## src/rtl/alu_4bit_seq.sv

```systemverilog
// Handshaked signed ALU: single-cycle logic/add/sub/not, multi-cycle shift-add multiply.
// One transaction in flight at a time; result and flags are held until the consumer takes them.
module alu_4bit_seq #(
  parameter int WIDTH = 4
) (
  input  logic                    clk,
  input  logic                    rst_n,
  input  logic                    in_valid,
  output logic                    in_ready,
  input  logic [2:0]              op,
  input  logic signed [WIDTH-1:0] in1,
  input  logic signed [WIDTH-1:0] in2,
  output logic                    out_valid,
  input  logic                    out_ready,
  output logic signed [WIDTH-1:0] result,
  output logic                    zero,
  output logic                    neg,
  output logic                    ovf,
  output logic                    err
);

  localparam int CW = (WIDTH > 1) ? $clog2(WIDTH) : 1;
  localparam int PW = 2 * WIDTH;

  localparam logic [2:0] OP_AND = 3'b000;
  localparam logic [2:0] OP_OR  = 3'b001;
  localparam logic [2:0] OP_XOR = 3'b010;
  localparam logic [2:0] OP_ADD = 3'b011;
  localparam logic [2:0] OP_SUB = 3'b100;
  localparam logic [2:0] OP_MUL = 3'b101;
  localparam logic [2:0] OP_NOT = 3'b110;

  typedef enum logic [1:0] {IDLE, MUL, DONE} state_t;

  state_t                  state;
  logic [CW-1:0]           cnt;
  logic                    accept;

  logic [PW-1:0]           mcand_p0;
  logic [WIDTH-1:0]        mplier_p0;
  logic [PW-1:0]           acc_p0;
  logic                    sign_p0;

  logic signed [WIDTH-1:0] sum_c;
  logic signed [WIDTH-1:0] diff_c;
  logic signed [WIDTH-1:0] alu_res;
  logic                    alu_ovf;
  logic                    alu_err;
  logic [PW-1:0]           acc_nxt;
  logic signed [PW-1:0]    prod;

  function automatic logic [WIDTH-1:0] mag(input logic signed [WIDTH-1:0] x);
    logic [WIDTH-1:0] m;
    m = x[WIDTH-1] ? -x : x;
    return m;
  endfunction

  function automatic logic add_ovf(input logic signed [WIDTH-1:0] a,
                                   input logic signed [WIDTH-1:0] b,
                                   input logic signed [WIDTH-1:0] s);
    return (a[WIDTH-1] == b[WIDTH-1]) && (s[WIDTH-1] != a[WIDTH-1]);
  endfunction

  function automatic logic sub_ovf(input logic signed [WIDTH-1:0] a,
                                   input logic signed [WIDTH-1:0] b,
                                   input logic signed [WIDTH-1:0] d);
    return (a[WIDTH-1] != b[WIDTH-1]) && (d[WIDTH-1] != a[WIDTH-1]);
  endfunction

  // Product fits in WIDTH bits only if the upper half plus the result sign bit agree.
  function automatic logic mul_ovf(input logic signed [PW-1:0] p);
    return !((&p[PW-1:WIDTH-1]) || !(|p[PW-1:WIDTH-1]));
  endfunction

  assign in_ready = (state == IDLE);
  assign accept   = in_valid && in_ready;
  assign sum_c    = in1 + in2;
  assign diff_c   = in1 - in2;

  always_comb begin
    alu_res = '0;
    alu_ovf = 1'b0;
    alu_err = 1'b0;
    case (op)
      OP_AND: alu_res = in1 & in2;
      OP_OR:  alu_res = in1 | in2;
      OP_XOR: alu_res = in1 ^ in2;
      OP_ADD: begin
        alu_res = sum_c;
        alu_ovf = add_ovf(in1, in2, sum_c);
      end
      OP_SUB: begin
        alu_res = diff_c;
        alu_ovf = sub_ovf(in1, in2, diff_c);
      end
      OP_NOT: alu_res = ~in1;
      OP_MUL: alu_res = '0;
      default: alu_err = 1'b1;
    endcase
  end

  assign acc_nxt = acc_p0 + (mplier_p0[0] ? mcand_p0 : '0);
  assign prod    = sign_p0 ? -$signed(acc_nxt) : $signed(acc_nxt);

  // Stage p0: operand magnitudes captured at accept, then shifted once per MUL cycle
  always_ff @(posedge clk) begin
    if (accept && op == OP_MUL) begin
      mcand_p0  <= {{WIDTH{1'b0}}, mag(in1)};
      mplier_p0 <= mag(in2);
      acc_p0    <= '0;
      sign_p0   <= in1[WIDTH-1] ^ in2[WIDTH-1];
    end else if (state == MUL) begin
      mcand_p0  <= mcand_p0 << 1;
      mplier_p0 <= mplier_p0 >> 1;
      acc_p0    <= acc_nxt;
    end
  end

  // Output stage: result/flags registered on completion, held through DONE
  always_ff @(posedge clk or negedge rst_n) begin
    if (!rst_n) begin
      state     <= IDLE;
      cnt       <= '0;
      result    <= '0;
      zero      <= 1'b0;
      neg       <= 1'b0;
      ovf       <= 1'b0;
      err       <= 1'b0;
      out_valid <= 1'b0;
    end else begin
      case (state)
        IDLE: begin
          if (accept) begin
            if (op == OP_MUL) begin
              state <= MUL;
              cnt   <= '0;
            end else begin
              result    <= alu_res;
              zero      <= (alu_res == '0);
              neg       <= alu_res[WIDTH-1];
              ovf       <= alu_ovf;
              err       <= alu_err;
              out_valid <= 1'b1;
              state     <= DONE;
            end
          end
        end
        MUL: begin
          cnt <= cnt + 1'b1;
          if (cnt == CW'(WIDTH - 1)) begin
            result    <= prod[WIDTH-1:0];
            zero      <= (prod[WIDTH-1:0] == '0);
            neg       <= prod[WIDTH-1];
            ovf       <= mul_ovf(prod);
            err       <= 1'b0;
            out_valid <= 1'b1;
            state     <= DONE;
          end
        end
        DONE: begin
          if (out_ready) begin
            out_valid <= 1'b0;
            state     <= IDLE;
          end
        end
        default: state <= IDLE;
      endcase
    end
  end

endmodule

```

## config.mk

```make
export PLATFORM = asap7
export DESIGN_NAME = alu_4bit_seq
export DESIGN_NICKNAME = d
export VERILOG_FILES = /design/src/rtl/alu_4bit_seq.sv
export SDC_FILE = /design/constraint.sdc
export NUM_CORES = 1
export LEC_CHECK = 0
export BUFFER_PORTS_ARGS = -buffer_cell BUFx2_ASAP7_75t_R
export CAP_MARGIN = 20
export CORE_ASPECT_RATIO = 1.1
export CORE_MARGIN = 1.2
export CORE_UTILIZATION = 25
export CORNER = TC
export CTS_CLUSTER_SIZE = 14
export DETAILED_ROUTE_END_ITERATION = 8
export GPL_ROUTABILITY_DRIVEN = 0
export PLACE_DENSITY = 0.53
export SYNTH_ARGS = -nofsm -noshare
export SYNTH_HDL_FRONTEND = slang
export SYNTH_SLANG_ARGS = --single-unit
```

## constraint.sdc

```tcl
# times in ps, capacitances in fF
create_clock -name clk -period 1090 [get_ports clk]
set_input_delay 163.5 -clock clk [delete_from_list [all_inputs] [get_ports clk]]
set_output_delay 163.5 -clock clk [all_outputs]
set_load 5 [all_outputs]
```

---- Word level (Yosys, flattened, before mapping) ----
Cells that the tools add are included.
word-level totals
  output and inout bits ................... 10
  word-level logic and storage cells ...... 108
  flip-flop bits (word level) ............. 34
  input port bits ......................... 15
cells by class
  reductions and logical operators ........ 21
  equal/unequal tests ..................... 18
  bitwise gates (word level) .............. 5
  muxes and demuxes ....................... 44
  add/sub/neg operators ................... 7
operator list
  operator                                       count
  2-to-1 mux 4 bit                               9
  case mux 4 bit (6 select lines)                1
  2-to-1 mux 1 bit                               17
  2-to-1 mux 8 bit                               2
  2-to-1 mux 2 bit                               6
  case mux 1 bit (2 select lines)                5
  AND reduction 5 bit                            2
  == test 3 bit, second input constant           3
  adder 8 bit                                    1
  logical NOT 4 bit                              2
  negator 4 bit                                  2
  negator 8 bit                                  1
  case mux 4 bit (2 select lines)                1
  OR reduction 7 bit                             1
  == test 3 x 2 -> 1 bit, second input constant  2
  != test 2 x 1 -> 1 bit, second input constant  3
  case mux 2 bit (3 select lines)                1
  AND reduction 3 bit                            2
  OR reduction 5 bit                             1
  adder 4 bit                                    1
  bitwise AND 4 bit                              1
  == test 2 bit, second input constant           2
  logical AND 1 bit                              4
  != test 2 bit, second input constant           2
  other kinds (19)                               23

---- Longest topological paths before layout ----
Gate-level depths: netlist of run 1.
  word-level depth ........................ 10
  gate-level depth with buffers ........... 13
  depth with buffers taken out ............ 11

---- Worst setup path after synthesis of run 1 ----
Ideal clock, no wire load.
  path type ............................... input to register
  start ................................... in in1[1]
  end ..................................... reg result[3]
  required time ........................... 1,081.2 ps
  stages on the path ...................... 11
  buffers on the path ..................... 1
  slack ................................... 590.1 ps
  arrival ................................. 491.1 ps
  library setup time ...................... 8.8 ps
  path through ............................ BUFx2 INVx1 FAx1 FAx1 OR3x1 OA211x2 OA21x2 AO221x1 OR2x2 OA211x2 AO21x1
on the way
  word-level cells in the longest chain between the ends .. 5
  elaborated cells on any way between the ends .. 6
  classes of those cells .................. 2 x add/sub; 4 x mux
RTL lines
  item                                             line    RTL
  start, declared                                  11      input logic signed [WIDTH-1:0] in1,
  subtractor 4 bit or adder 4 bit (tied branches)  78, 77
  case mux 4 bit (6 select lines) (*)              84      case (op)
  2-to-1 mux 4 bit (*)                             134     if (op == OP_MUL) begin
  2-to-1 mux 4 bit (*)                             133     if (accept) begin
  case mux 4 bit (2 select lines) (*)              131     case (state)
  end signal, assigned                             138     result <= alu_res;
  end signal, assigned                             151     result <= prod[WIDTH-1:0];
  end, declared                                    15      output logic signed [WIDTH-1:0] result,
Every way passes the cells marked *; elsewhere a longest branch is shown, timed or not. The select of a mux whose other input is x is not followed.
A chain may end at the register's enable or synchronous reset.

---- Worst setup path after layout of run 1 ----
  start ................................... reg mplier_p0[0]
  end ..................................... reg ovf
on the way
  word-level cells in the longest chain between the ends .. 10
  elaborated cells on any way between the ends .. 11
  classes of those cells .................. 2 x add/sub; 4 x mux; 5 x reduce/logical
RTL lines
  item                                 line  RTL
  start, declared                      40    logic [WIDTH-1:0] mplier_p0;
  start signal, assigned               109   mplier_p0 <= mag(in2);
  start signal, assigned               114   mplier_p0 <= mplier_p0 >> 1;
  2-to-1 mux 8 bit (*)                 102   assign acc_nxt = acc_p0 + (mplier_p0[0] ? mcand_p0 : '0);
  adder 8 bit (*)                      102
  negator 8 bit                        103   assign prod = sign_p0 ? -$signed(acc_nxt) : $signed(acc_nxt);
  2-to-1 mux 8 bit (*)                 103
  OR reduction 5 bit                   72    return !((&p[PW-1:WIDTH-1]) || !(|p[PW-1:WIDTH-1]));
  logical NOT 1 bit                    72
  logical OR 1 bit (*)                 72
  logical NOT 1 bit (*)                72
  2-to-1 mux 1 bit (*)                 150   if (cnt == CW'(WIDTH - 1)) begin
  case mux 1 bit (2 select lines) (*)  131
  end signal, assigned                 141   ovf <= alu_ovf;
  end signal, assigned                 154   ovf <= mul_ovf(prod);
  end, declared                        18    output logic ovf,
Marked as above.

==> metrics.yaml, run 1 <==
tns_ps: 0
io_pins: 25
final_hold_viol_count: 0
stdcell_area_sq_um: 41.45
yosys_warnings: 1
min_path_cells: 1
start_util_pct: 25.95
worst_ep_required_time_ps: 1125
reg2reg_depth: 11
grt_use_total_pct: 4.394
rsz0062_at_grt: "false"
ys_types: 34
p_leak_uw: 0.03073
cts_htree_levels: 2
syn_to_final_growth_pct: 10.80
maxSlewHeadroom_pct: 59.73
power_density_nw_per_um2: 5416
hp-class: "reg2reg"
ir_drop_mv: 0.9242
place_area_sq_um: 40.59
drt_pre_antenna_iters: 3
row_count: 46
fp.dieH_microns: 15.23
path_common_cell: "OR3x1"
worstMarginPinSlew_ps: 128.9
grtUsagem3_pct: 9.280
async_flop_share_pct: 36.36
slowest_delay_ps: 102
finalWorstSetupSlack_ps: 613.6
fin_nets: 342
dp_hpwl_microns: 585.1
tritoncts: "done"
root_buffer: "BUFx4"
portBuffers: 24
cts_buffers: 5
wl_microns: 765
grt_use_m2_pct: 9.680
arrival_ps: 511
path_delay_family: "simple AND/OR/NAND/NOR gates"
max_freq_ghz: 2.099
crit_cells: 11
maxCapViolCount: 0
grt_pass1_wl_microns: 1212
fin_crit_ps: 476.4
fp.dieW_microns: 14.06
cp_cell_sequence: "OR3x1, FAx1, INVx1, OR4x1, OA21x2, AO22x1, OA211x2, XNOR2x2, AND4x1, OR3x1, AOI22x1"
vias: 2677
synth_area_sq_um: 37.41
cts_resized: 0
cp-start-kind: "flop"
yosysSeqAreaShare_pct: 28.53
crit_buf_inv: 1
place_ws_ps: 571.3
ant_nets: 0
path_max_fanout: 18
cpMaxStageDelayCell: "DFFHQNx1"
synth_ff_type: "DFFHQNx1"
finalPower_uw: 224.5
clk_pin_slew_worst_paths_ps: 21
grt_max_degree: 24
critPathKind: "reg2reg"
core_sq_um: 144.2
drc: 0
cts.path.max_buffers: 2
drive_gt1_share_pct: 34.88
report.final.slew_viol_count: 0
via_per_inst: 6.435
grt_overflow: 0
outcome: "finished clean"
dieArea_sq_um: 214.2
synth-seq-cells: 33
wl_per_cell_microns: 1.839
use_m4_pct: 1.359
busiest_layer: "M2"
finalCritPeriodShare_pct: 43.71
cp-end-kind: "flop"
drt_iter0_markers: 73
fillCellCount: 716
avgSynthCellArea_sq_um: 0.1239
hold_buffers: 0
finClkSkew_ps: 4.215
clock_latency_ps: 56
netlist_instances: 302
grt_pass1_vias: 2492
antenna_cells: 0
setup_viol: 0
clock-sinks: 33
cts_setup_buffers: 0
[worst register-to-register path, stage by stage, from the launching register on]
cell and delay [ps]:
DFFHQNx1 102, OR3x1 63, FAx1 43, INVx1 26, OR4x1 42, OA21x2 22, AO22x1 26, OA211x2 36
XNOR2x2 34, AND4x1 19, OR3x1 30, AOI22x1 15
[cell usage after synthesis, drive strengths merged (6+ instances only)]
| cell type | number | share of area (%) |
|---|---|---|
| INV | 34 | 4.0 |
| DFFHQN | 21 | 16 |
| AND3 | 6 | 1.4 |
| NAND2 | 21 | 4.9 |
| OR3 | 23 | 5.4 |
| BUF | 22 | 4.9 |
| DFFASRHQN | 12 | 12 |
| OA211 | 14 | 4.4 |
| XNOR2 | 20 | 8.6 |
| OR2 | 13 | 3.0 |
| AO21 | 22 | 5.1 |
| OAI21 | 16 | 5.0 |
| AND2 | 8 | 1.9 |
| OA21 | 15 | 4.1 |
| NOR2 | 11 | 2.6 |
[per-layer routing]
layer	part of all wire [%]	wire, microns	vias up
M1	-	-	1051
M2	41	314	1510
M3	52	394	95
M4	5.8	44	21
M5	1.4	11	0
M6	0	0	0
M7	0	0	-
[kinds of logic (layout without fill, tap and decap cells)]
| logic type | Yosys count | after routing | share of synthesized area [%] |
|---|---|---|---|
| simple gates | 88 | 88 | 21.04 |
| xor+xnor | 24 | 24 | 10.33 |
| compound gates | 91 | 91 | 27.20 |
| fa+ha+maj | 9 | 9 | 3.936 |
| buf+inv | 56 | 67 | 8.846 |
| flops | 33 | 33 | 28.53 |
| other cells | 1 | 12 | 0.1169 |
[final cells by class]
type	count	area [sq um]	area share, %
clock buffer	7	0.7873	1.899
clock inverter	1	0.07290	0.1759
inverter	34	1.487	3.588
multi-input combinational	212	23.39	56.42
sequential	33	10.67	25.75
tap	92	2.683	6.472
tie	12	0.5249	1.266
timing repair buffer	25	1.837	4.432
[registers in the layout, indices dropped and copies added, names as in the netlist]
| name | count |
|---|---|
| acc_p0 | 8 |
| mcand_p0 | 8 |
| mplier_p0 | 4 |
| result | 4 |
| cnt | 2 |
| state | 2 |
| err | 1 |
| out_valid | 1 |
| ovf | 1 |
| sign_p0 | 1 |
| zero | 1 |
[report_power, final]
part	internal, uW	total [uW]	leakage (uW)	switching (uW)
Sequential	62.7	82.6	0.00680	20.0
Clock	13.4	26.0	0.00105	12.7
Combinational	57.8	116	0.0229	58.0
[metrics by stage]
stage	util [%]	hold slack, ps	instances
after global routing	28.75	56.66	416
after global placement	28.15	54.18	408
after detailed placement	28.15	54.26	408
final	28.75	54.30	416
after floorplan	-	51.57	313
after CTS	28.75	54.29	416
[final timing paths]
path / slack [ps] / start / to
hold reg to reg: 54 / mcand_p0[6] / mcand_p0[7]
max in group asynchronous: 966 / rst_n / ovf
setup reg to reg: 614 / mplier_p0[0] / ovf
setup / recovery: 614 / mplier_p0[0] / ovf
hold / removal: 54 / mcand_p0[6] / mcand_p0[7]
min in group asynchronous: 105 / rst_n / result[2]
[cell usage in the layout (no fill, tap or decap), types with 2 or more instances in the layout]
cell	synthesis	final
OR2x2	13	13
AO21x1	22	22
DFFASRHQNx1	12	12
OA21x2	15	15
NAND2x1	21	21
AO32x1	5	5
OR5x1	2	2
BUFx4	0	5
XNOR2x2	19	19
FAx1	4	4
NOR2x1	11	11
OA211x2	14	14
DFFHQNx1	21	21
AND2x2	8	8
TIEHIx1	1	12
AND3x1	6	6
OAI21x1	16	16
BUFx2	19	25
AND4x1	2	2
XOR2x2	4	4
OAI22x1	5	5
AO221x1	4	4
INVx1	34	34
AOI21x1	5	5
OR3x1	23	23
MAJx2	5	5
Power figures use the tool's default switching activity.
==> inputs of run 2 (changes only) <==
- PLACE_DENSITY: 0.53 -> 0.55
- clock period: 1090 -> 420 ps (I/O delays scaled with it)
==> metrics.yaml, run 2 (same netlist as run 1, synthesis figures left out) <==
outcome: "finished clean"
cts.path.max_buffers: 2
maxCapViolCount: 0
arrival_ps: 440
critPathKind: "reg2reg"
crit_buf_inv: 1
drive_gt1_share_pct: 37.57
rsz0062_at_grt: "false"
wl_m4_microns: 40
fp.dieH_microns: 15.23
syn_to_final_growth_pct: 14.42
max_freq_ghz: 2.464
route.layer.m2.wl_microns: 304
drt_pre_antenna_iters: 3
finalCritPeriodShare_pct: 96.64
wl_m3_microns: 380
finalPower_uw: 606.7
grt_overflow: 0
wl_microns: 737
ir_drop_mv: 2.886
hold_ws_ps: 4.542
fp.dieW_microns: 14.06
finClkSkew_ps: 4.207
grt_pass1_vias: 2508
cts_resized: 0
row_count: 46
clk_pin_slew_worst_paths_ps: 23
antenna_cells: 0
setup_viol: 0
hold_buffers: 0
cp-start-kind: "flop"
dp_hpwl_microns: 581.3
path_max_fanout: 4
grt_max_degree: 24
clock_latency_ps: 55
final_hold_viol_count: 0
slowest_delay_ps: 64
power_density_nw_per_um2: 14170
cts_setup_buffers: 0
cp_cell_sequence: "OR3x1, FAx1, INVx1, AO21x1, AO221x1, AO22x1, OA211x2, XNOR2x2, AND4x1, OR3x1, AOI22x1"
tritoncts: "done"
final_common_cell: "INVx1"
cp-end-kind: "flop"
cts_htree_levels: 2
root_buffer: "BUFx4"
worst_ep_required_time_ps: 454
clock-sinks: 33
final_cell_mix: "34 x INVx1, 25 x BUFx2, 23 x OR3x1"
ant_nets: 0
dieArea_sq_um: 214.2
fin_nets: 356
drt_iter0_markers: 72
start_util_pct: 25.95
cpMaxStageDelayCell: "DFFHQNx1"
tns_ps: 0
wl_per_cell_microns: 1.714
p_leak_uw: 0.03275
maxSlewHeadroom_pct: 72.34
core_sq_um: 144.2
grt_pass1_wl_microns: 1203
reg_top3: "acc_p0: 8 flops, mcand_p0: 8 flops"
worstMarginPinSlew_ps: 88.51
io_pins: 25
grt_use_total_pct: 4.311
finalCoreUtilization_pct: 29.69
path_common_cell: "OR3x1"
portBuffers: 24
drc: 0
path_delay_family: "compound AO/OA/AOI/OAI gates"
cts_buffers: 5
final_cells: 430
via_per_inst: 6.272
vias: 2697
fin_crit_ps: 405.9
report.final.slew_viol_count: 0
placedCellCount: 422
hp-class: "in2async"
==> run 2: worst reg2reg max path: stages, from the launching register on <==
cell	delay, ps
DFFHQNx1	64
OR3x1	42
FAx1	32
INVx1	25
AO21x1	25
AO221x1	36
AO22x1	29
OA211x2	36
XNOR2x2	33
AND4x1	19
OR3x1	30
AOI22x1	15
==> run 2: layout make-up <==
| cell class | instances | area, sq um |
|---|---|---|
| Multi-Input combinational cell | 212 | 23.39 |
| Tap cell | 92 | 2.683 |
| Sequential cell | 33 | 10.67 |
| Inverter | 34 | 1.487 |
| Tie cell | 12 | 0.5249 |
| Fill cell | 694 | 101.4 |
| Timing Repair Buffer | 39 | 3.062 |
| Clock buffer | 8 | 0.9914 |
==> run 2: worst paths after layout <==
kind / start / to / slack, ps / cells past startpoint
max in group asynchronous: rst_n / ovf / 395 / 1
min: rst_n / result[1] / 5 / 1
max: mplier_p0[0] / ovf / 14 / 11
min in group clk: out_ready / state[1] / 28 / 3
max reg2reg: mplier_p0[0] / ovf / 14 / 11
min reg2reg: mcand_p0[6] / mcand_p0[7] / 54 / 1
==> run 2: per-layer routing <==
metal  GRT usage [%]  vias to the layer above  share of wire, %
M2             9.588                     1522                41
M1                 -                     1079                 -
M4             1.266                       20               5.4
M5            0.8335                        0               1.6
M7                 0                        -                 0
M6                 0                        0                 0
M3             9.094                       76                52
==> run 2: power breakdown <==
| group | internal (uW) | switching (uW) |
|---|---|---|
| clock | 43.7 | 32.0 |
| sequential | 163 | 38.8 |
| combinational | 164 | 166 |
| total | 370 | 237 |
==> run 2: per-stage QoR <==
| step | setup slack (ps) | cell area [sq um] |
|---|---|---|
| 3_5_place_dp | 16.13 | 41.82 |
| 3_3_place_gp | 21.20 | 41.82 |
| 2_1_floorplan | 0.1816 | 37.91 |
| 6_report | 14.12 | 42.81 |
| 4_1_cts | 13.84 | 42.81 |
| 5_1_grt | 0.9020 | 42.81 |
==> inputs of run 3 (changes only) <==
- CORE_MARGIN: 1.2 -> 1
==> metrics.yaml, run 3 (same netlist as run 1, synthesis figures left out) <==
cpMaxStageDelayCell: "DFFHQNx1"
cp-start-kind: "flop"
reg2reg_slack_ps: 18
grt_use_m2_pct: 10.29
via_per_inst: 6.222
grt_pass1_vias: 2599
wl_per_cell_microns: 1.708
antenna_cells: 0
arrival_ps: 437
fp.dieH_microns: 14.83
p_leak_uw: 0.03230
drt_iter0_markers: 45
finalCritPeriodShare_pct: 95.83
rsz0062_at_grt: "false"
setup_viol: 0
pwr-share-clk_pct: 9.9
cp-end-kind: "flop"
drive_gt1_share_pct: 37.57
maxCapViolCount: 0
path_common_cell: "OR3x1"
cts.path.max_buffers: 2
core_sq_um: 147.3
drc: 0
r2r_start: "mplier_p0[0]"
fin_nets: 356
path_max_fanout: 4
clock-sinks: 33
cts_resized: 0
vias: 2688
max_freq_ghz: 2.485
use_m4_pct: 1.185
hold_ws_ps: 5.463
grt_pass1_wl_microns: 1215
worst_ep_required_time_ps: 455
root_buffer: "BUFx4"
tritoncts: "done"
crit_buf_inv: 1
portBuffers: 24
p_comb_share_pct: 56.0
reg2reg_depth: 11
switching_power_uw: 238.8
fp.dieW_microns: 13.66
finClkSkew_ps: 3.495
report.final.slew_viol_count: 0
slowest_delay_ps: 64
cp_cell_sequence: "OR3x1, FAx1, INVx1, AO21x1, AO221x1, AO22x1, OA211x2, XNOR2x2, AND4x1, OR3x1, AOI22x1"
power_frac_seq_pct: 34.2
p_sw_share_pct: 40.52
fillCellCount: 720
maxSlewHeadroom_pct: 66.89
final_hold_viol_count: 0
p_int_uw: 350.5
io_pins: 25
dp_hpwl_microns: 584.6
busiest_layer: "M2"
cts_htree_levels: 2
final_common_cell: "INVx1"
fin_crit_ps: 402.5
grt_use_total_pct: 4.541
ir_drop_mv: 2.482
outcome: "finished clean"
final_cell_mix: "34 x INVx1, 24 x BUFx2, 23 x OR3x1"
r2r_end: "ovf"
start_util_pct: 25.39
critPathKind: "reg2reg"
path_delay_family: "compound AO/OA/AOI/OAI gates"
hp-class: "in2async"
syn_to_final_growth_pct: 13.87
tns_ps: 0
reg_top3: "acc_p0: 8 flops, mcand_p0: 8 flops"
hold_buffers: 0
cts_setup_buffers: 0
clk_pin_slew_worst_paths_ps: 22
drt_pre_antenna_iters: 3
grtUsagem3_pct: 9.566
wl_microns: 738
dieArea_sq_um: 202.6
cts_buffers: 5
clock_latency_ps: 55
grt_overflow: 0
ant_nets: 0
row_count: 47
power_density_nw_per_um2: 13830
worstMarginPinSlew_ps: 106.0
grt_max_degree: 24
==> run 3: layout make-up <==
class | count | area, sq um | area share [%]
sequential | 33 | 10.67 | 25.05
tie | 12 | 0.5249 | 1.232
clock buffer | 5 | 0.5103 | 1.198
tap | 94 | 2.741 | 6.434
inverter | 34 | 1.487 | 3.491
clock inverter | 3 | 0.2187 | 0.5133
timing repair buffer | 39 | 3.062 | 7.187
multi-input combinational | 212 | 23.39 | 54.89
==> run 3: how the worst max path moves through the flow <==
stage,startpoint,end,slack [ps],cells after the start
floorplan,mplier_p0[0],ovf,0.2,13
finish,mplier_p0[0],ovf,18,11
global route,mplier_p0[0],ovf,6,11
detailed placement,mplier_p0[0],ovf,18,11
CTS,mplier_p0[0],ovf,16,11
global placement,mplier_p0[0],ovf,22,11
==> run 3: power by group through the flow <==
stage               logic, uW  registers (uW)  clock network (uW)
detailed placement        331             206                   0
finish                    330             201                58.1
CTS                       332             202                59.5
floorplan                 288             200                   0
global route              346             205                62.5
global placement          329             205                   0
==> run 3: through the flow <==
stage	cells	setup slack [ps]	power [uW]	util, %	cell area, sq um
final	432	17.53	589.3	28.92	42.60
after global routing	432	5.680	613.7	28.92	42.60
after CTS	432	16.30	593.4	28.92	42.60
after detailed placement	424	18.21	536.7	28.42	41.87
after global placement	424	21.91	533.8	28.42	41.87
after floorplan	313	0.1816	487.7	-	37.91
==> run 3: per-layer routing <==
layer	routed length (microns)	up-vias	share of wire [%]
M1	-	1079	-
M2	298	1525	40
M3	392	68	53
M4	35	16	4.7
M5	11	0	1.5
M6	0	0	0
M7	0	-	0
